Note: the PDK is modified. The flow below ran on IHP SG13G2 with a modified .lib file, in which the cells' delays, pin capacitances and power were randomly rescaled. The results are therefore not those of the original IHP SG13G2. The other PDK files (.lef, .gds, wire RC) are unchanged.

$ cat src/rtl/cpu_thread_sched.sv
// Round-robin hardware-thread scheduler: time-slices one pipeline between NTHREADS
// contexts by draining, saving the outgoing PC/SP and presenting the incoming one.
module cpu_thread_sched #(
    parameter int unsigned NTHREADS  = 4,
    parameter int unsigned TID_W     = 2,
    parameter int unsigned PC_W      = 11,
    parameter int unsigned SP_W      = 11,
    parameter int unsigned Q_W       = 16,
    parameter int unsigned PC_STRIDE = 256,
    parameter int unsigned SP_STRIDE = 512
) (
    input  logic                clk,
    input  logic                rst,
    input  logic [Q_W-1:0]      cfg_quantum,
    input  logic [NTHREADS-1:0] cfg_thread_en,
    input  logic                yield_req,
    input  logic                pipe_empty,
    input  logic [PC_W-1:0]     cur_pc,
    input  logic [SP_W-1:0]     cur_sp,
    output logic                halt_fetch,
    output logic                restore_valid,
    output logic [PC_W-1:0]     restore_pc,
    output logic [SP_W-1:0]     restore_sp,
    output logic [TID_W-1:0]    cur_thread
);

    typedef enum logic [1:0] {ST_RUN, ST_DRAIN, ST_SAVE, ST_LOAD} state_t;

    state_t            state_q, state_d;
    logic [TID_W-1:0]  cur_thread_q, cur_thread_d;
    logic [TID_W-1:0]  nxt_q, nxt_d;
    logic [Q_W-1:0]    counter_q, counter_d;
    logic              halt_fetch_q, halt_fetch_d;
    logic              restore_valid_q, restore_valid_d;
    logic [PC_W-1:0]   restore_pc_q, restore_pc_d;
    logic [SP_W-1:0]   restore_sp_q, restore_sp_d;
    logic [PC_W-1:0]   tbl_pc_q [NTHREADS];
    logic [PC_W-1:0]   tbl_pc_d [NTHREADS];
    logic [SP_W-1:0]   tbl_sp_q [NTHREADS];
    logic [SP_W-1:0]   tbl_sp_d [NTHREADS];

    logic              next_found;
    logic [TID_W-1:0]  next_tid;
    logic              quantum_on;
    logic              trigger;

    // Nearest enabled thread after cur_thread; descending scan leaves the closest one.
    always_comb begin
        next_found = 1'b0;
        next_tid   = cur_thread_q;
        for (int unsigned k = NTHREADS - 1; k >= 1; k--) begin
            if (cfg_thread_en[TID_W'(32'(cur_thread_q) + k)]) begin
                next_found = 1'b1;
                next_tid   = TID_W'(32'(cur_thread_q) + k);
            end
        end
    end

    assign quantum_on = (cfg_quantum != '0);
    assign trigger    = yield_req | (quantum_on & (counter_q == '0)) | ~cfg_thread_en[cur_thread_q];

    // Next-state and registered-output logic.
    always_comb begin
        state_d      = state_q;
        cur_thread_d = cur_thread_q;
        nxt_d        = nxt_q;
        counter_d    = counter_q;
        restore_pc_d = restore_pc_q;
        restore_sp_d = restore_sp_q;
        tbl_pc_d     = tbl_pc_q;
        tbl_sp_d     = tbl_sp_q;

        case (state_q)
            ST_RUN: begin
                if (quantum_on && counter_q != '0) begin
                    counter_d = counter_q - Q_W'(1);
                end
                if (trigger) begin
                    if (next_found) begin
                        state_d = ST_DRAIN;
                    end else begin
                        counter_d = cfg_quantum;
                    end
                end
            end
            ST_DRAIN: begin
                if (pipe_empty) begin
                    state_d = ST_SAVE;
                end
            end
            ST_SAVE: begin
                tbl_pc_d[cur_thread_q] = cur_pc;
                tbl_sp_d[cur_thread_q] = cur_sp;
                nxt_d = next_found ? next_tid : cur_thread_q;
                // Restoring to ourselves must see the value being saved this cycle.
                if (nxt_d == cur_thread_q) begin
                    restore_pc_d = cur_pc;
                    restore_sp_d = cur_sp;
                end else begin
                    restore_pc_d = tbl_pc_q[nxt_d];
                    restore_sp_d = tbl_sp_q[nxt_d];
                end
                state_d = ST_LOAD;
            end
            ST_LOAD: begin
                cur_thread_d = nxt_q;
                counter_d    = cfg_quantum;
                state_d      = ST_RUN;
            end
            default: state_d = ST_RUN;
        endcase

        halt_fetch_d    = (state_d != ST_RUN);
        restore_valid_d = (state_d == ST_LOAD);
    end

    always_ff @(posedge clk) begin
        if (rst) begin
            state_q         <= ST_RUN;
            cur_thread_q    <= '0;
            nxt_q           <= '0;
            counter_q       <= cfg_quantum;
            halt_fetch_q    <= 1'b0;
            restore_valid_q <= 1'b0;
            restore_pc_q    <= '0;
            restore_sp_q    <= '0;
            for (int unsigned i = 0; i < NTHREADS; i++) begin
                tbl_pc_q[i] <= PC_W'(i * PC_STRIDE);
                tbl_sp_q[i] <= SP_W'(i * SP_STRIDE);
            end
        end else begin
            state_q         <= state_d;
            cur_thread_q    <= cur_thread_d;
            nxt_q           <= nxt_d;
            counter_q       <= counter_d;
            halt_fetch_q    <= halt_fetch_d;
            restore_valid_q <= restore_valid_d;
            restore_pc_q    <= restore_pc_d;
            restore_sp_q    <= restore_sp_d;
            tbl_pc_q        <= tbl_pc_d;
            tbl_sp_q        <= tbl_sp_d;
        end
    end

    assign halt_fetch    = halt_fetch_q;
    assign restore_valid = restore_valid_q;
    assign restore_pc    = restore_pc_q;
    assign restore_sp    = restore_sp_q;
    assign cur_thread    = cur_thread_q;

endmodule

$ cat config.mk
export PLATFORM = ihp-sg13g2
export DESIGN_NAME = cpu_thread_sched
export DESIGN_NICKNAME = d
export VERILOG_FILES = /design/src/rtl/cpu_thread_sched.sv
export SDC_FILE = /design/constraint.sdc
export NUM_CORES = 1
export LEC_CHECK = 0
export BUFFER_PORTS_ARGS = -buffer_cell sg13g2_buf_2
export CORE_ASPECT_RATIO = 0.9
export CORE_UTILIZATION = 35
export CTS_BUF_LIST = sg13g2_buf_4
export DETAILED_ROUTE_END_ITERATION = 10
export GPL_ROUTABILITY_DRIVEN = 1
export LIB_FILES = /design/modified/sg13g2_stdcell_typ_1p20V_25C.lib
export PLACE_DENSITY = 0.58
export SLEW_MARGIN = 20
export SYNTH_ARGS = -nofsm -noshare
export SYNTH_HDL_FRONTEND = slang
export SYNTH_SLANG_ARGS = --single-unit
$ cat constraint.sdc
create_clock -name clk -period 4 [get_ports clk]
set_clock_uncertainty 0.15 [all_clocks]
set_input_delay 0.2 -clock clk [delete_from_list [all_inputs] [get_ports clk]]
set_output_delay 0.2 -clock clk [all_outputs]
set_load 0.05 [all_outputs]
$ cat ihp-sg13g2_excerpts/config.mk
# Some lines of ihp-sg13g2/config.mk
# A value set with ?= is a default, which the design's own settings replace.
export DONT_USE_CELLS += \
sg13g2_lgcp_1 \
sg13g2_sighold \
sg13g2_slgcp_1 \
sg13g2_dfrbp_2
export CORE_MARGIN ?= 17.5
export PLACE_DENSITY ?= 0.65
export MIN_ROUTING_LAYER    ?= Metal2
export MAX_ROUTING_LAYER    ?= Metal5
$ cat ihp-sg13g2_excerpts/tech.lef
# Some lines of ihp-sg13g2/lef/sg13g2_tech.lef
LAYER Metal2
  TYPE ROUTING ;
  DIRECTION VERTICAL ;
  PITCH 0.48 ;
  WIDTH 0.20 ;
END Metal2
LAYER Metal3
  TYPE ROUTING ;
  DIRECTION HORIZONTAL ;
  PITCH 0.42 ;
  WIDTH 0.20 ;
END Metal3
LAYER Metal4
  TYPE ROUTING ;
  DIRECTION VERTICAL ;
  PITCH 0.48 ;
  WIDTH 0.20 ;
END Metal4
LAYER Metal5
  TYPE ROUTING ;
  DIRECTION HORIZONTAL ;
  PITCH 0.42 ;
  WIDTH 0.20 ;
END Metal5
# Some lines of ihp-sg13g2/lef/sg13g2_stdcell.lef
SITE CoreSite
  CLASS CORE ;
  SIZE 0.48 BY 3.78 ;
END CoreSite
$ cat ihp-sg13g2_excerpts/setRC.tcl
# Some lines of ihp-sg13g2/setRC.tcl
# kohm/um and pF/um, for estimates until the routed wires are extracted.
set_layer_rc -layer Metal2 -resistance 2.53519E-03 -capacitance 1.69121E-04
set_layer_rc -layer Metal3 -resistance 1.54329E-03 -capacitance 1.82832E-04
set_layer_rc -layer Metal4 -resistance 6.31424E-04 -capacitance 1.66454E-04
set_layer_rc -layer Metal5 -resistance 6.84051E-04 -capacitance 8.57431E-05
set_wire_rc -signal -resistance 2.07259E-03 -capacitance 1.73072E-04
set_wire_rc -clock -resistance 2.48603E-03 -capacitance 1.44812E-04
$ cat ihp-sg13g2_excerpts/modified/cells.lib
/* Modified .lib (not the original IHP SG13G2 values) */
/* An excerpt, not the whole library; the values are the modified ones that the flow read. Cells:
   for some kinds of gate, the type with the most instances after synthesis of the first run. It
   also covers part of the worst setup path after layout of the first run. Delay tables are given
   for some arcs of that path, cut to the rows and columns near its slews and loads. Of an arc's
   conditions, only those that set its delay on the path are kept. Further tables are examples, with
   their first few index points only. Everything else is left out. */
/* /design/modified/sg13g2_stdcell_typ_1p20V_25C.lib (modified) */
library (sg13g2_stdcell_typ_1p20V_25C) {
  delay_model : table_lookup;
  capacitive_load_unit (1,pf);
  leakage_power_unit : "1pW";
  time_unit : "1ns";
  voltage_unit : "1V";
  input_threshold_pct_fall : 50;
  input_threshold_pct_rise : 50;
  nom_voltage : 1.2;
  output_threshold_pct_fall : 50;
  output_threshold_pct_rise : 50;
  slew_lower_threshold_pct_fall : 20;
  slew_lower_threshold_pct_rise : 20;
  slew_upper_threshold_pct_fall : 80;
  slew_upper_threshold_pct_rise : 80;
  power_lut_template (POWER_7x7ds1) {
    variable_1 : input_transition_time;
    variable_2 : total_output_net_capacitance;
  }
  lu_table_template (TIMING_DELAY_7x7ds1) {
    variable_1 : input_net_transition;
    variable_2 : total_output_net_capacitance;
  }
  power_lut_template (passive_POWER_7x1ds1) {
    variable_1 : input_transition_time;
  }
  cell (sg13g2_a21o_1) {
    area : 12.7008;
    pin (X) {
      direction : "output";
      function : "((A1*A2)+B1)";
      timing () {
        related_pin : "A1";
        timing_sense : positive_unate;
        timing_type : combinational;
        when : "!B1";
        cell_fall (TIMING_DELAY_7x7ds1) {
          index_1 ("0.3294, 0.6408, 1.263");
          index_2 ("0.001, 0.0234, 0.039");
          values ( \
            "0.174679, 0.24581, 0.283164", \
            "0.2134, 0.292087, 0.330606", \
            "0.259586, 0.352668, 0.393901" \
          );
        }
      }
    }
    pin (A1) {
      direction : "input";
      capacitance : 0.00263605;
    }
    pin (A2) {
      direction : "input";
      capacitance : 0.00272312;
    }
    pin (B1) {
      direction : "input";
      capacitance : 0.00255268;
    }
  }
  cell (sg13g2_a21oi_1) {
    area : 9.072;
    cell_leakage_power : 60.6728;
    pin (Y) {
      direction : "output";
      function : "!((A1*A2)+B1)";
    }
    pin (A1) {
      direction : "input";
      capacitance : 0.0029235;
    }
    pin (A2) {
      direction : "input";
      capacitance : 0.00295801;
    }
    pin (B1) {
      direction : "input";
      capacitance : 0.00279194;
    }
  }
  cell (sg13g2_and3_1) {
    area : 12.7008;
    cell_leakage_power : 73.331;
    pin (X) {
      direction : "output";
      function : "(A*B*C)";
      timing () {
        related_pin : "A";
        timing_sense : positive_unate;
        timing_type : combinational;
        cell_rise (TIMING_DELAY_7x7ds1) {
          index_1 ("0.0186, 0.0966");
          index_2 ("0.001, 0.0234, 0.039");
          values ( \
            "0.0836074, 0.153922, 0.194808", \
            "0.113181, 0.183971, 0.225124" \
          );
        }
      }
    }
    pin (A) {
      direction : "input";
      capacitance : 0.00243429;
    }
    pin (B) {
      direction : "input";
      capacitance : 0.00241383;
    }
    pin (C) {
      direction : "input";
      capacitance : 0.00242158;
    }
  }
  cell (sg13g2_buf_1) {
    area : 7.2576;
    cell_leakage_power : 51.849;
    pin (X) {
      direction : "output";
      function : "A";
      timing () {
        related_pin : "A";
        timing_sense : positive_unate;
        timing_type : combinational;
        cell_rise (TIMING_DELAY_7x7ds1) {
          index_1 ("0.174, 0.3294");
          index_2 ("0.0234, 0.039");
          values ( \
            "0.181026, 0.227204", \
            "0.214866, 0.260957" \
          );
        }
      }
    }
    pin (A) {
      direction : "input";
      capacitance : 0.00196915;
    }
  }
  cell (sg13g2_dfrbpq_1) {
    area : 48.9888;
    cell_leakage_power : 199.101;
    pin (Q) {
      direction : "output";
      function : "IQ";
      timing () {
        related_pin : "CLK";
        timing_sense : non_unate;
        timing_type : rising_edge;
        cell_rise (TIMING_DELAY_7x7ds1) {
          index_1 ("0.0186, 0.0966");
          index_2 ("0.001, 0.0234, 0.039");
          values ( \
            "0.189138, 0.268083, 0.320495", \
            "0.234598, 0.314239, 0.366792" \
          );
        }
      }
    }
    pin (CLK) {
      direction : "input";
      capacitance : 0.00318513;
      internal_power () {
        rise_power (passive_POWER_7x1ds1) {
          index_1 ("0.0186, 0.0966, 0.174");
          values ( \
            "0.00629668, 0.00607648, 0.00609153" \
          );
        }
      }
    }
    pin (D) {
      direction : "input";
      capacitance : 0.00163256;
    }
    pin (RESET_B) {
      direction : "input";
      capacitance : 0.00584966;
    }
    ff (IQ,IQN) {
      clear : "RESET_B'";
      clocked_on : "CLK";
      next_state : "D";
    }
  }
  cell (sg13g2_inv_1) {
    area : 5.4432;
    cell_leakage_power : 44.1022;
    pin (Y) {
      direction : "output";
      function : "!(A)";
      timing () {
        related_pin : "A";
        timing_sense : negative_unate;
        timing_type : combinational;
        cell_rise (TIMING_DELAY_7x7ds1) {
          index_1 ("0.0186, 0.0966");
          index_2 ("0.001, 0.0234, 0.039");
          values ( \
            "0.0176856, 0.0730113, 0.110198", \
            "0.0342567, 0.109546, 0.148214" \
          );
        }
      }
    }
    pin (A) {
      direction : "input";
      capacitance : 0.00246601;
    }
  }
  cell (sg13g2_mux4_1) {
    area : 38.1024;
    cell_leakage_power : 204.589;
    pin (X) {
      direction : "output";
      function : "(A0*(!S0*!S1))+(A1*(S0*!S1))+(A2*(!S0*S1))+(A3*(S0*S1))";
      timing () {
        related_pin : "A0";
        timing_sense : positive_unate;
        timing_type : combinational;
        cell_rise (TIMING_DELAY_7x7ds1) {
          index_1 ("0.0186, 0.0966");
          index_2 ("0.001, 0.0234");
          values ( \
            "0.123744, 0.195458", \
            "0.153401, 0.225237" \
          );
        }
      }
      internal_power () {
        related_pin : "S1";
        rise_power (POWER_7x7ds1) {
          index_1 ("0.0186, 0.0966, 0.174");
          index_2 ("0.001, 0.0234");
          values ( \
            "0.00520553, 0.00541497", \
            "0.00541091, 0.00566459", \
            "0.00560127, 0.00579314" \
          );
        }
      }
    }
    pin (A0) {
      direction : "input";
      capacitance : 0.00222592;
    }
    pin (A1) {
      direction : "input";
      capacitance : 0.00220779;
    }
    pin (A2) {
      direction : "input";
      capacitance : 0.00222484;
    }
    pin (A3) {
      direction : "input";
      capacitance : 0.00227425;
    }
    pin (S0) {
      direction : "input";
      capacitance : 0.00659902;
    }
    pin (S1) {
      direction : "input";
      capacitance : 0.00401444;
    }
  }
  cell (sg13g2_nand2_1) {
    area : 7.2576;
    cell_leakage_power : 53.6221;
    pin (Y) {
      direction : "output";
      function : "!(A*B)";
      internal_power () {
        related_pin : "B";
        rise_power (POWER_7x7ds1) {
          index_1 ("0.0186, 0.0966, 0.174");
          index_2 ("0.001, 0.0234");
          values ( \
            "0.00111253, 0.00119667", \
            "0.00102552, 0.00111903", \
            "0.00109187, 0.00108386" \
          );
        }
      }
    }
    pin (A) {
      direction : "input";
      capacitance : 0.00291479;
    }
    pin (B) {
      direction : "input";
      capacitance : 0.0030079;
    }
  }
  cell (sg13g2_nand4_1) {
    area : 10.8864;
    pin (Y) {
      direction : "output";
      function : "!(A*B*C*D)";
      timing () {
        related_pin : "B";
        timing_sense : negative_unate;
        timing_type : combinational;
        cell_rise (TIMING_DELAY_7x7ds1) {
          index_1 ("0.0966, 0.174, 0.3294");
          index_2 ("0.001, 0.0234");
          values ( \
            "0.0754576, 0.174097", \
            "0.0955371, 0.21858", \
            "0.121254, 0.288159" \
          );
        }
        cell_fall (TIMING_DELAY_7x7ds1) {
          index_1 ("0.0966, 0.174, 0.3294");
          index_2 ("0.0234, 0.039");
          values ( \
            "0.354344, 0.50924", \
            "0.39261, 0.548646", \
            "0.462203, 0.624752" \
          );
        }
      }
    }
    pin (A) {
      direction : "input";
      capacitance : 0.00289974;
    }
    pin (B) {
      direction : "input";
      capacitance : 0.00304044;
    }
    pin (C) {
      direction : "input";
      capacitance : 0.00305936;
    }
    pin (D) {
      direction : "input";
      capacitance : 0.00302933;
    }
  }
  cell (sg13g2_nor3_1) {
    area : 9.072;
    cell_leakage_power : 36.132;
    pin (Y) {
      direction : "output";
      function : "!(A+B+C)";
    }
    pin (A) {
      direction : "input";
      capacitance : 0.00243889;
    }
    pin (B) {
      direction : "input";
      capacitance : 0.00244803;
    }
    pin (C) {
      direction : "input";
      capacitance : 0.002348;
    }
  }
  cell (sg13g2_nor4_1) {
    area : 10.8864;
    pin (Y) {
      direction : "output";
      function : "!(A+B+C+D)";
      timing () {
        related_pin : "A";
        timing_sense : negative_unate;
        timing_type : combinational;
        cell_rise (TIMING_DELAY_7x7ds1) {
          index_1 ("0.0186, 0.0966, 0.174");
          index_2 ("0.001, 0.0234");
          values ( \
            "0.141361, 0.466774", \
            "0.172216, 0.498581", \
            "0.192775, 0.522138" \
          );
        }
      }
    }
    pin (A) {
      direction : "input";
      capacitance : 0.00241927;
    }
    pin (B) {
      direction : "input";
      capacitance : 0.00243243;
    }
    pin (C) {
      direction : "input";
      capacitance : 0.00240759;
    }
    pin (D) {
      direction : "input";
      capacitance : 0.0022944;
    }
  }
  cell (sg13g2_o21ai_1) {
    area : 9.072;
    cell_leakage_power : 50.656;
    pin (Y) {
      direction : "output";
      function : "!((A1+A2)*B1)";
      timing () {
        related_pin : "A1";
        timing_sense : negative_unate;
        timing_type : combinational;
        cell_rise (TIMING_DELAY_7x7ds1) {
          index_1 ("0.0186, 0.0966");
          index_2 ("0.001, 0.0234");
          values ( \
            "0.0648363, 0.216918", \
            "0.0924879, 0.248351" \
          );
        }
      }
    }
    pin (A1) {
      direction : "input";
      capacitance : 0.00286582;
    }
    pin (A2) {
      direction : "input";
      capacitance : 0.00283951;
    }
    pin (B1) {
      direction : "input";
      capacitance : 0.00272819;
    }
  }
  cell (sg13g2_or2_1) {
    area : 9.072;
    cell_leakage_power : 81.5754;
    pin (X) {
      direction : "output";
      function : "(A+B)";
      timing () {
        related_pin : "A";
        timing_sense : positive_unate;
        timing_type : combinational;
        cell_rise (TIMING_DELAY_7x7ds1) {
          index_1 ("0.0186, 0.0966");
          index_2 ("0.001, 0.0234");
          values ( \
            "0.0772224, 0.167607", \
            "0.128137, 0.219238" \
          );
        }
      }
    }
    pin (A) {
      direction : "input";
      capacitance : 0.00239469;
    }
    pin (B) {
      direction : "input";
      capacitance : 0.00222821;
    }
  }
  cell (sg13g2_tiehi) {
    area : 7.2576;
    cell_leakage_power : 22.0651;
    pin (L_HI) {
      direction : "output";
      function : "1";
    }
  }
  cell (sg13g2_xnor2_1) {
    area : 14.5152;
    cell_leakage_power : 87.6452;
    pin (Y) {
      direction : "output";
      function : "!(A^B)";
      timing () {
        related_pin : "A";
        timing_sense : non_unate;
        timing_type : combinational;
        cell_rise (TIMING_DELAY_7x7ds1) {
          index_1 ("0.0186, 0.0966");
          index_2 ("0.001, 0.0234, 0.039");
          values ( \
            "0.0478686, 0.164045, 0.243185", \
            "0.0721053, 0.192353, 0.271814" \
          );
        }
      }
    }
    pin (A) {
      direction : "input";
      capacitance : 0.00494718;
    }
    pin (B) {
      direction : "input";
      capacitance : 0.00447771;
    }
  }
}
# results with the modified .lib
# Cells and area after synthesis of the first run, for the excerpt's cell types
# lib_cell count area_um2
set synth_cells_by_type {}
lappend synth_cells_by_type {nand2_1 183 1328.1}
lappend synth_cells_by_type {dfrbpq_1 134 6564.5}
lappend synth_cells_by_type {a21oi_1 93 843.7}
lappend synth_cells_by_type {buf_1 48 348.4}
lappend synth_cells_by_type {inv_1 33 179.6}
lappend synth_cells_by_type {and3_1 25 317.5}
lappend synth_cells_by_type {mux4_1 23 876.4}
lappend synth_cells_by_type {o21ai_1 18 163.3}
lappend synth_cells_by_type {nor3_1 13 117.9}
lappend synth_cells_by_type {or2_1 12 108.9}
lappend synth_cells_by_type {nor4_1 9 98.0}
lappend synth_cells_by_type {nand4_1 8 87.1}
lappend synth_cells_by_type {a21o_1 5 63.5}
lappend synth_cells_by_type {xnor2_1 1 14.5}
lappend synth_cells_by_type {tiehi 1 7.3}
lappend synth_cells_by_type {{types not in the excerpt (18)} 117 1371.5}
lappend synth_cells_by_type {total 723 12490.1}

# Cell delays on the worst setup path of the routed design of the first run
# Loads are pin plus wire capacitance. Wire resistance can move a delay away from a plain table lookup.
dict set report layout_launch {
  path_type {input -> register}
  input_arrival_ns 0.2000
}
# lib_cell pins edge_in_out input_wire_delay_ns input_transition_ns fanout load_cap_pF cell_delay_ns out_arrival_ns
set layout_arcs {}
lappend layout_arcs {dlygate4sd3_1 A->X fall->fall 0.0000 0.0000 1 0.0044 0.3822 0.5822}
lappend layout_arcs {buf_2 A->X fall->fall 0.0000 0.0432 2 0.0071 0.0856 0.6678}
lappend layout_arcs {nor4_1 A->Y fall->rise 0.0000 0.0262 1 0.0090 0.2601 0.9279}
lappend layout_arcs {nand4_1 B->Y rise->fall 0.0002 0.2472 8 0.0349 0.5425 1.4706}
lappend layout_arcs {a21o_1 A1->X fall->fall 0.0006 0.5174 2 0.0111 0.2322 1.7034}
lappend layout_arcs {a21oi_1 A2->Y fall->rise 0.0001 0.0603 7 0.0344 0.2728 1.9763}
lappend layout_arcs {buf_1 A->X rise->rise 0.0005 0.3209 8 0.0366 0.2519 2.2287}
lappend layout_arcs {nand4_1 C->Y rise->fall 0.0003 0.1650 1 0.0038 0.1820 2.4109}
lappend layout_arcs {nand4_1 B->Y fall->rise 0.0000 0.1187 1 0.0019 0.0856 2.4966}
dict set report layout_path_end {
  arrival_time_ns 2.4966
  required_ns 4.0950
  setup_slack_ns 1.5984
}

# results with the modified .lib
==> run summary, run 1 <==
Status - finished, violations left
Violated checks - fanout limit
Antenna Violating Nets Remaining - 0
Worst-path clk slew - 0.04 ns
Vias per std cell - 5.71
Nets - 1069
Layout fillers - 2163
Yosys warns - 1
XOR/XNOR Fraction of Synth Area - 0.116%
Global-route wire length before repair - 41.5 mm
Max-slew headroom - 67.8%
Pin count of the biggest net entering global routing - 17
Number of antenna diodes - 0
# Taps - 0
Max-slew violations - 0
Gr usage total - 7.13%
Wirelength, routed - 26.7 mm
RSZ-0062 raised after global routing - false
Synth cell types - 33
CTS Buf Count - 49
Longest Clk Path Bufs - 3
WL per Instance - 26.0 um
GP Congestion - 0.488
Finished Cell Area - 0.0156 mm2
Ratio of cells with drive above 1 in the final layout - 12.8%
Post-synthesis sequential area ratio - 52.6%
Final setup fails - 0
Routed via count - 5865
Max-fanout violation count - 1
Root Driver - buf_4
Register bit total from synthesis - 134
Vias in the first global route - 6124
Post-CTS setup buffer count - 0
F_max - 416 MHz
Initial DRC Count - 257
Row cnt - 47
Avg Cell Area, Syn - 17.3 um2
LEAKAGE - 509 nW
Post-Synthesis Cells - 723
Total global routing overflow - 0
Dpl hpwl - 19.6 mm
Worst-margin pin slew - 0.807 ns
Crit. End Element - flop
Initial Util - 35.4%
Max capacitance violation total - 0
Post-route insts no fill - 1027
CTS tree - done
CP arrival - 2.50 ns
Simple-gate share of the synthesized area - 21.5%
Crit start category - input pin
Die Ht - 214 um
Post-DP Area - 0.0141 mm2
CP Data Required Time - 4.09 ns
Min Tclk post-route - 2.40 ns
Cts hold-fix bufs - 41
Compound-Gate Fraction of Synth Area - 12.2%
CTS Sinks - 134
Mapped cell area - 0.0125 mm2
Die W - 234 um
Residual DRC - 0
Fin. Hold Viols - 0
Pre-antenna DRT Iters - 4
Io pins - 72
Core box area - 0.0353 mm2
WHS - 0.0940 ns
Final worst-path cycle share - 60.0%
Dpl cells - 931
Latest clock arrival within the worst-skew pair - 0.40 ns
Die ar. - 0.0502 mm2
Initial antenna violation count - 0
Critical path type - in2reg
Cell area power density - 135 mW/mm2
Multiplexer share of the synthesized area - 8.32%
PortBufs - 71
Peak supply drop - 0.00233 V
Crit-path max FO - 8
H-tree lvl count - 5
Hold WC Path Type - in2reg
Resize count post-CTS - 0
Synth-to-layout area growth - 24.5%
Largest family of logic cells by synthesized area - simple AND/OR/NAND/NOR gates
Setup TNS Final - 0 ns
cell usage in the layout (no fill, tap or decap), types with 8 or more instances in the layout:
| cell | n |
|---|---|
| inv_1 | 33 |
| mux2_1 | 9 |
| buf_2 | 71 |
| a221oi_1 | 26 |
| nor2_1 | 10 |
| nand4_1 | 8 |
| nand3_1 | 16 |
| and3_1 | 25 |
| nand2b_1 | 10 |
| buf_1 | 63 |
| nor3_1 | 13 |
| o21ai_1 | 18 |
| nor4_1 | 9 |
| dfrbpq_1 | 134 |
| buf_4 | 55 |
| nand2_1 | 183 |
| dlygate4sd3_1 | 41 |
| or2_1 | 12 |
| a21oi_1 | 93 |
| and2_1 | 8 |
| tiehi | 134 |
| mux4_1 | 23 |
| nor2b_1 | 9 |
power by group:
| part | total [mW] | internal, mW | switching, mW |
|---|---|---|---|
| combinational | 0.219 | 0.0878 | 0.132 |
| clock | 0.794 | 0.420 | 0.373 |
| sequential | 1.09 | 1.06 | 0.0291 |
| total | 2.10 | 1.57 | 0.534 |
state kept, by name, summed over array words and instances, names as in the netlist, 2 cells and up:
register and flops:
counter_q 16, cur_thread 2, nxt_q 2, restore_pc 11, restore_sp 11, state_q 2
tbl_pc_q 44, tbl_sp_q 44
layout make-up:
| cell class | instances | area, um2 | area share (%) |
|---|---|---|---|
| tie | 134 | 973 | 6.25 |
| clock buffer | 55 | 798 | 5.13 |
| sequential | 134 | 6560 | 42.2 |
| inverter | 33 | 180 | 1.15 |
| timing repair buffer | 175 | 1770 | 11.4 |
| multi-input combinational | 496 | 5270 | 33.9 |
per-layer routing:
metal   track usage (%)  part of all wire, %  wire length [um]  vias up
Metal5                0                    0                 0        -
Metal4                0                  1.6               424        0
Metal3             11.9                   46             12200       73
Metal2             17.2                   53             14100     2680
Metal1                -                    -                 -     3112
path summary, 6_finish.rpt:
kind / start / endpoint / slack [ns] / depth (start not counted)
max: cfg_quantum[4] / counter_q[4] / 1.60 / 9
min: yield_req / counter_q[15] / 0.09 / 6
max reg2reg: cur_thread[0] / restore_pc[7] / 1.64 / 9
min reg2reg: tbl_sp_q[20] / tbl_sp_q[20] / 0.21 / 2
synthesized netlist by cell type:
master    count  area [um2]
or2_2         1        10.9
nor4_2        3        65.3
buf_2         9        81.6
a22oi_1       6        65.1
nor2_1       10        72.6
a21o_1        5        63.5
inv_1        33         180
buf_8         1        23.6
mux2_1        9         163
and2_1        8        72.6
a221oi_1     26         377
nand4_1       8        87.1
nand2b_1     10        90.7
and4_1        1        14.5
nand3b_1      4        50.8
nand3_1      16         145
and3_1       25         318
dfrbpq_1    134        6560
nor2b_1       9        81.6
or4_1         1        14.5
o21ai_1      18         163
tiehi         1        7.26
a21oi_1      93         844
xnor2_1       1        14.5
or3_1         1        12.7
buf_4         1        14.5
nand2_1     183        1330
or2_1        12         109
nor3_1       13         118
mux4_1       23         876
buf_1        48         348
a21oi_2       1        14.5
nor4_1        9        98.0
worst max-delay path, cell delays in order:
cell	delay [ns]
dlygate4sd3_1	0.38
buf_2	0.09
nor4_1	0.26
nand4_1	0.54
a21o_1	0.23
a21oi_1	0.27
buf_1	0.25
nand4_1	0.18
nand4_1	0.09
logic make-up after synthesis:
| logic type | count (synthesis) |
|---|---|
| AOI/OAI and AO/OA | 149 |
| other | 1 |
| and+or+nand+nor | 314 |
| DFF | 134 |
| xor gates and xnor gates | 1 |
| muxes | 32 |
| buffers and inverters | 92 |
per-stage QoR:
| step | setup slack, ns | util, % | power, mW |
|---|---|---|---|
| 2_1_floorplan | 2.05 | - | 1.23 |
| 3_3_place_gp | 1.66 | 39.9 | 1.30 |
| 3_5_place_dp | 1.62 | 39.9 | 1.30 |
| 4_1_cts | 1.59 | 44.1 | 2.12 |
| 5_1_grt | 1.39 | 44.1 | 2.22 |
| 6_report | 1.60 | 44.1 | 2.10 |
No activity file was read; power rests on OpenSTA's default activity.
==> inputs of run 2 (changes only) <==
==> constraint.sdc (replaced) <==
create_clock -name clk -period 2.46 [get_ports clk]
set_clock_uncertainty 0.15 [all_clocks]
set_input_delay 0.123 -clock clk [delete_from_list [all_inputs] [get_ports clk]]
set_output_delay 0.123 -clock clk [all_outputs]
set_load 0.05 [all_outputs]
# results with the modified .lib
==> run summary, run 2 (same netlist as run 1, synthesis figures left out) <==
Critical Path End - counter_q[15]
CP startpoint - counter_q[0]
Pwr Total - 3.43 mW (+63%)
Latest clock arrival within the worst-skew pair - 0.40 ns (about the same)
CP Data Required Time - 2.57 ns (-1.52 ns)
Max-fanout violation count - 1 (unchanged)
Crit start category - flop
GP Congestion - 0.492 (+0.84%)
F_max - 449 MHz
Residual DRC - 0 (unchanged)
Initial antenna violation count - 0 (unchanged)
Ratio of cells with drive above 1 in the final layout - 12.9% (+0.14 points)
Cell area power density - 218 mW/mm2 (+61%)
Setup ws final - 0.234 ns (-1.36 ns)
Crit. End Element - flop
Initial Util - 35.4% (unchanged)
Crit-path max FO - 6 (-2)
Post-CTS setup buffer count - 0 (unchanged)
Most common cell after layout, fill and taps aside - nand2_1
Setup TNS Final - 0 ns (unchanged)
Routed via count - 5975 (+1.9%)
Io pins - 72 (unchanged)
Max-slew headroom - 78.9% (+11 points)
RR Endpoint - counter_q[15]
Violated checks - fanout limit
Number of antenna diodes - 0 (unchanged)
CP max stage cell - dlygate4sd3_1
Total global routing overflow - 0 (unchanged)
RSZ-0062 raised after global routing - false
LEAKAGE - 505 nW (-0.85%)
Die Ht - 214 um (unchanged)
Layout fillers - 2145 (-0.83%)
H-tree lvl count - 5 (unchanged)
CTS tree - done
Max-slew violations - 0 (unchanged)
Critical path type - reg2reg
Largest regs - tbl_pc_q (44), tbl_sp_q (44), counter_q (16)
CP max stage delay - 0.42 ns (-0.12 ns)
CP bufs+invs - 2 (-1)
CTS Buf Count - 49 (unchanged)
Row cnt - 47 (unchanged)
Vias per std cell - 5.71 (about the same)
Finished Core Util - 44.6% (+0.50 points)
Wirelength, routed - 26.3 mm (-1.6%)
CTS Sinks - 134 (unchanged)
Fin. Hold Viols - 0 (unchanged)
Root Driver - buf_4
Synth-to-layout area growth - 26.0%
CP arrival - 2.33 ns (-0.17 ns)
Global-route wire length before repair - 41.5 mm (about the same)
WL per Instance - 25.1 um (-3.4%)
Die W - 234 um (unchanged)
Die ar. - 0.0502 mm2 (unchanged)
Longest Clk Path Bufs - 3 (unchanged)
# Taps - 0 (unchanged)
Gr usage total - 7.06% (-0.066 points)
Worst-margin pin slew - 0.530 ns (-0.277 ns)
Vias in the first global route - 6298 (+2.8%)
Min Tclk post-route - 2.23 ns
Core box area - 0.0353 mm2 (unchanged)
Hold WC Path Type - in2reg
R2R Setup Slk - 0.23 ns (-1.41 ns)
WHS - 0.0538 ns (-0.0402 ns)
Dpl hpwl - 19.7 mm (+0.46%)
PortBufs - 71 (unchanged)
Worst-path clk slew - 0.04 ns (about the same)
Most frequent cells in the layout - 182 x nand2_1, 134 x tiehi, 133 x dfrbpq_1, 93 x a21oi_1, 80 x buf_1
Nets - 1089 (+1.9%)
Peak supply drop - 0.00287 V (+24%)
CP top delay family - simple AND/OR/NAND/NOR gates
Worst reg2reg path depth - 8 (-1)
Final setup fails - 0 (unchanged)
Crit path depth - 8 (-1)
Final worst-path cycle share - 90.5%
Initial DRC Count - 237 (-7.8%)
Status - finished, violations left
Pre-antenna DRT Iters - 5 (+1)
Worst reg2reg path startpoint - counter_q[0]
Max capacitance violation total - 0 (unchanged)
Pin count of the biggest net entering global routing - 17 (unchanged)
CP Cell Sequence - nor4_2 -> buf_1 -> and2_1 -> nand4_1 -> nor4_1 -> nand2b_1 -> o21ai_1 -> dlygate4sd3_1
Dpl ws - 0.350 ns (-1.26 ns)
Antenna Violating Nets Remaining - 0 (unchanged)
-- run 2: cell count changes in the layout (fill, tap and decap cells not counted), sizes merged --
| cell | previous run | this run |
|---|---|---|
| dlygate4sd3 | 41 | 43 |
| buf | 189 | 207 |
-- run 2: stage by stage --
stage | instance area [um2] | instances
finish | 15700 | 1047
global route | 15700 | 1047
CTS | 15700 | 1047
detailed placement | 14200 | 949
global placement | 14200 | 949
floorplan | 13500 | 856
-- run 2: worst register-to-register path, stage delays in order, from the launching register on --
cell and delay, ns:
dfrbpq_1 0.27, nor4_2 0.23, buf_1 0.18, and2_1 0.14, nand4_1 0.21, nor4_1 0.27
nand2b_1 0.17, o21ai_1 0.04, dlygate4sd3_1 0.42
-- run 2: power by group --
group,internal (mW),total (mW),switching (mW)
registers,1.72,1.77,0.0463
logic,0.149,0.365,0.216
clock network,0.683,1.29,0.611
total,2.55,3.43,0.873
-- run 2: how the worst min path moves through the flow --
stage	from	to	slack, ns	cells past startpoint
3_3_place_gp	cfg_quantum[2]	counter_q[2]	0.19	3
4_1_cts	yield_req	state_q[0]	0.03	5
2_1_floorplan	cfg_quantum[13]	counter_q[13]	0.09	2
5_1_grt	yield_req	state_q[0]	0.04	5
3_5_place_dp	cfg_quantum[2]	counter_q[2]	0.18	3
6_report	yield_req	state_q[0]	0.05	5
-- run 2: per-layer routing --
metal,track usage [%],vias to the layer above,wire [um]
Metal2,17.1,2711,13900
Metal4,0,0,491
Metal3,11.7,100,11900
Metal1,-,3164,-
Metal5,0,-,0
-- run 2: layout make-up --
class / instances / area [um2] / area share, %
clock buffer: 55 / 798 / 5.07
inverter: 33 / 180 / 1.14
multi-input combinational: 496 / 5280 / 33.6
sequential: 134 / 6570 / 41.7
tie: 134 / 973 / 6.18
timing repair buffer: 195 / 1940 / 12.3
-- run 2: repair_timing --
action	in CTS	in global routing
hold buffers	43	0
endpoints found under the setup margin	0	2
resized for setup	0	3
endpoints found under the hold margin	133	0
==> inputs of run 3 (changes only) <==
--- a/config.mk
+++ b/config.mk
@@ -10,9 +10,9 @@
 export CORE_UTILIZATION = 35
 export CTS_BUF_LIST = sg13g2_buf_4
 export DETAILED_ROUTE_END_ITERATION = 10
-export GPL_ROUTABILITY_DRIVEN = 1
+export GPL_ROUTABILITY_DRIVEN = 0
 export LIB_FILES = /design/modified/sg13g2_stdcell_typ_1p20V_25C.lib
-export PLACE_DENSITY = 0.58
+export PLACE_DENSITY_LB_ADDON = 0.05
 export SLEW_MARGIN = 20
 export SYNTH_ARGS = -nofsm -noshare
 export SYNTH_HDL_FRONTEND = slang
# results with the modified .lib
==> run summary, run 3 (same netlist as run 1, synthesis figures left out) <==
Status - finished, violations left
Violated checks - fanout limit
Core box area - 0.0353 mm2 (unchanged)
Global-route wire length before repair - 43.3 mm (+4.5%)
Wirelength, routed - 28.0 mm (+6.7%)
WL Metal3 - 12.2 mm (+2.7%)
Pre-antenna DRT Iters - 5 (unchanged)
CP startpoint - cur_thread[1]
F_max - 439 MHz (-2.3%)
Final worst-path cycle share - 92.6% (+2.1 points)
CP arrival - 2.39 ns (+0.06 ns)
Die ar. - 0.0502 mm2 (unchanged)
Number of antenna diodes - 0 (unchanged)
Max-slew violations - 0 (unchanged)
Setup ws final - 0.182 ns (-0.0513 ns)
Most frequent cells in the layout - 183 x nand2_1, 134 x dfrbpq_1, 134 x tiehi, 93 x a21oi_1, 81 x buf_2
Critical Path End - counter_q[15]
Min Tclk post-route - 2.28 ns (+0.0513 ns)
Initial antenna violation count - 0 (unchanged)
Dpl hpwl - 21.4 mm (+8.8%)
Vias in the first global route - 6259 (-0.62%)
Worst reg2reg path startpoint - cur_thread[1]
Max capacitance violation total - 0 (unchanged)
Metal4 WL - 574 um (+17%)
H-tree lvl count - 5 (unchanged)
Gr usage total - 7.50% (+0.44 points)
Latest clock arrival within the worst-skew pair - 0.40 ns (about the same)
Dpl ws - 0.393 ns (+0.0427 ns)
Synth-to-layout area growth - 26.2%
CTS Sinks - 134 (unchanged)
Crit. End Element - flop
CTS Buf Count - 49 (unchanged)
Pin count of the biggest net entering global routing - 17 (unchanged)
Residual DRC - 0 (unchanged)
Resize count post-CTS - 0 (unchanged)
Initial Util - 35.4% (unchanged)
Ratio of cells with drive above 1 in the final layout - 13.4% (+0.53 points)
Initial DRC Count - 320 (+35%)
Crit-path max FO - 8 (+2)
WL Metal2 - 15.3 mm (+9.7%)
CP Data Required Time - 2.57 ns (about the same)
Largest regs - tbl_pc_q (44), tbl_sp_q (44), counter_q (16)
Vias per std cell - 5.77 (+1.1%)
Final setup fails - 0 (unchanged)
R2R Setup Slk - 0.18 ns (-0.05 ns)
Setup TNS Final - 0 ns (unchanged)
WL per Instance - 26.7 um (+6.4%)
Max-fanout violation count - 1 (unchanged)
Fin. Hold Viols - 0 (unchanged)
Critical path type - reg2reg
Crit start category - flop
Nets - 1092 (+0.28%)
Cell area power density - 218 mW/mm2 (about the same)
Root Driver - buf_4
Longest Clk Path Bufs - 3 (unchanged)
LEAKAGE - 503 nW (-0.42%)
Peak supply drop - 0.00442 V (+54%)
Most common cell after layout, fill and taps aside - nand2_1
RR Endpoint - counter_q[15]
Antenna Violating Nets Remaining - 0 (unchanged)
Finished Core Util - 44.6% (+0.072 points)
RSZ-0062 raised after global routing - false
Die W - 234 um (unchanged)
Io pins - 72 (unchanged)
Worst reg2reg path depth - 10 (+2)
Routed via count - 6058 (+1.4%)
Die Ht - 214 um (unchanged)
Worst-margin pin slew - 0.536 ns (+0.00529 ns)
Hold WC Path Type - in2reg
Worst-path clk slew - 0.05 ns (about the same)
WHS - 0.0513 ns (-0.00252 ns)
Total global routing overflow - 0 (unchanged)
CTS tree - done
PortBufs - 71 (unchanged)
# Taps - 0 (unchanged)
Max-slew headroom - 78.6% (-0.21 points)
Row cnt - 47 (unchanged)
run 3: how the worst min path moves through the flow:
stage,start,endpoint,slack [ns],cells after the start
2_1_floorplan,cfg_quantum[13],counter_q[13],0.09,2
3_3_place_gp,cfg_quantum[13],counter_q[13],0.19,3
3_5_place_dp,cfg_quantum[6],counter_q[6],0.19,3
4_1_cts,yield_req,halt_fetch,0.03,5
5_1_grt,yield_req,halt_fetch,0.03,5
6_report,yield_req,halt_fetch,0.05,5
run 3: layout make-up:
type / instances / area (um2)
fill: 2176 / 19500
sequential: 134 / 6560
multi-input combinational: 496 / 5270
clock buffer: 55 / 798
inverter: 33 / 180
tie: 134 / 973
timing repair buffer: 198 / 1970
run 3: timing repair:
item / 4_1_cts / 5_1_grt
hold buffers: 43 / 0
setup buffers: 0 / 0
hold endpoints to repair: 131 / 0
run 3: worst max-delay path, stage by stage, from the launching register on:
cell and delay, ns:
dfrbpq_1 0.30, buf_1 0.18, nor3_1 0.09, o21ai_1 0.07, nand2_1 0.16, buf_1 0.12
a21oi_1 0.11, a21oi_1 0.05, dlygate4sd3_1 0.41, o21ai_1 0.08, dlygate4sd3_1 0.41
run 3: through the flow:
stage / power, mW / area (um2) / instances
2_1_floorplan: 2.00 / 13500 / 856
3_3_place_gp: 2.11 / 14300 / 952
3_5_place_dp: 2.12 / 14300 / 952
4_1_cts: 3.46 / 15800 / 1050
5_1_grt: 3.63 / 15800 / 1050
6_report: 3.44 / 15800 / 1050
run 3: power breakdown:
part	internal (mW)	total [mW]	switching, mW
clock network	0.683	1.30	0.612
logic	0.152	0.371	0.219
registers	1.72	1.77	0.0475
run 3: routing by layer:
metal | GRT usage (%) | part of all wire [%] | vias up
Metal5 | 0 | 0.018 | -
Metal4 | 0.0352 | 2.0 | 4
Metal3 | 11.9 | 43 | 104
Metal2 | 18.8 | 54 | 2773
Metal1 | - | - | 3177
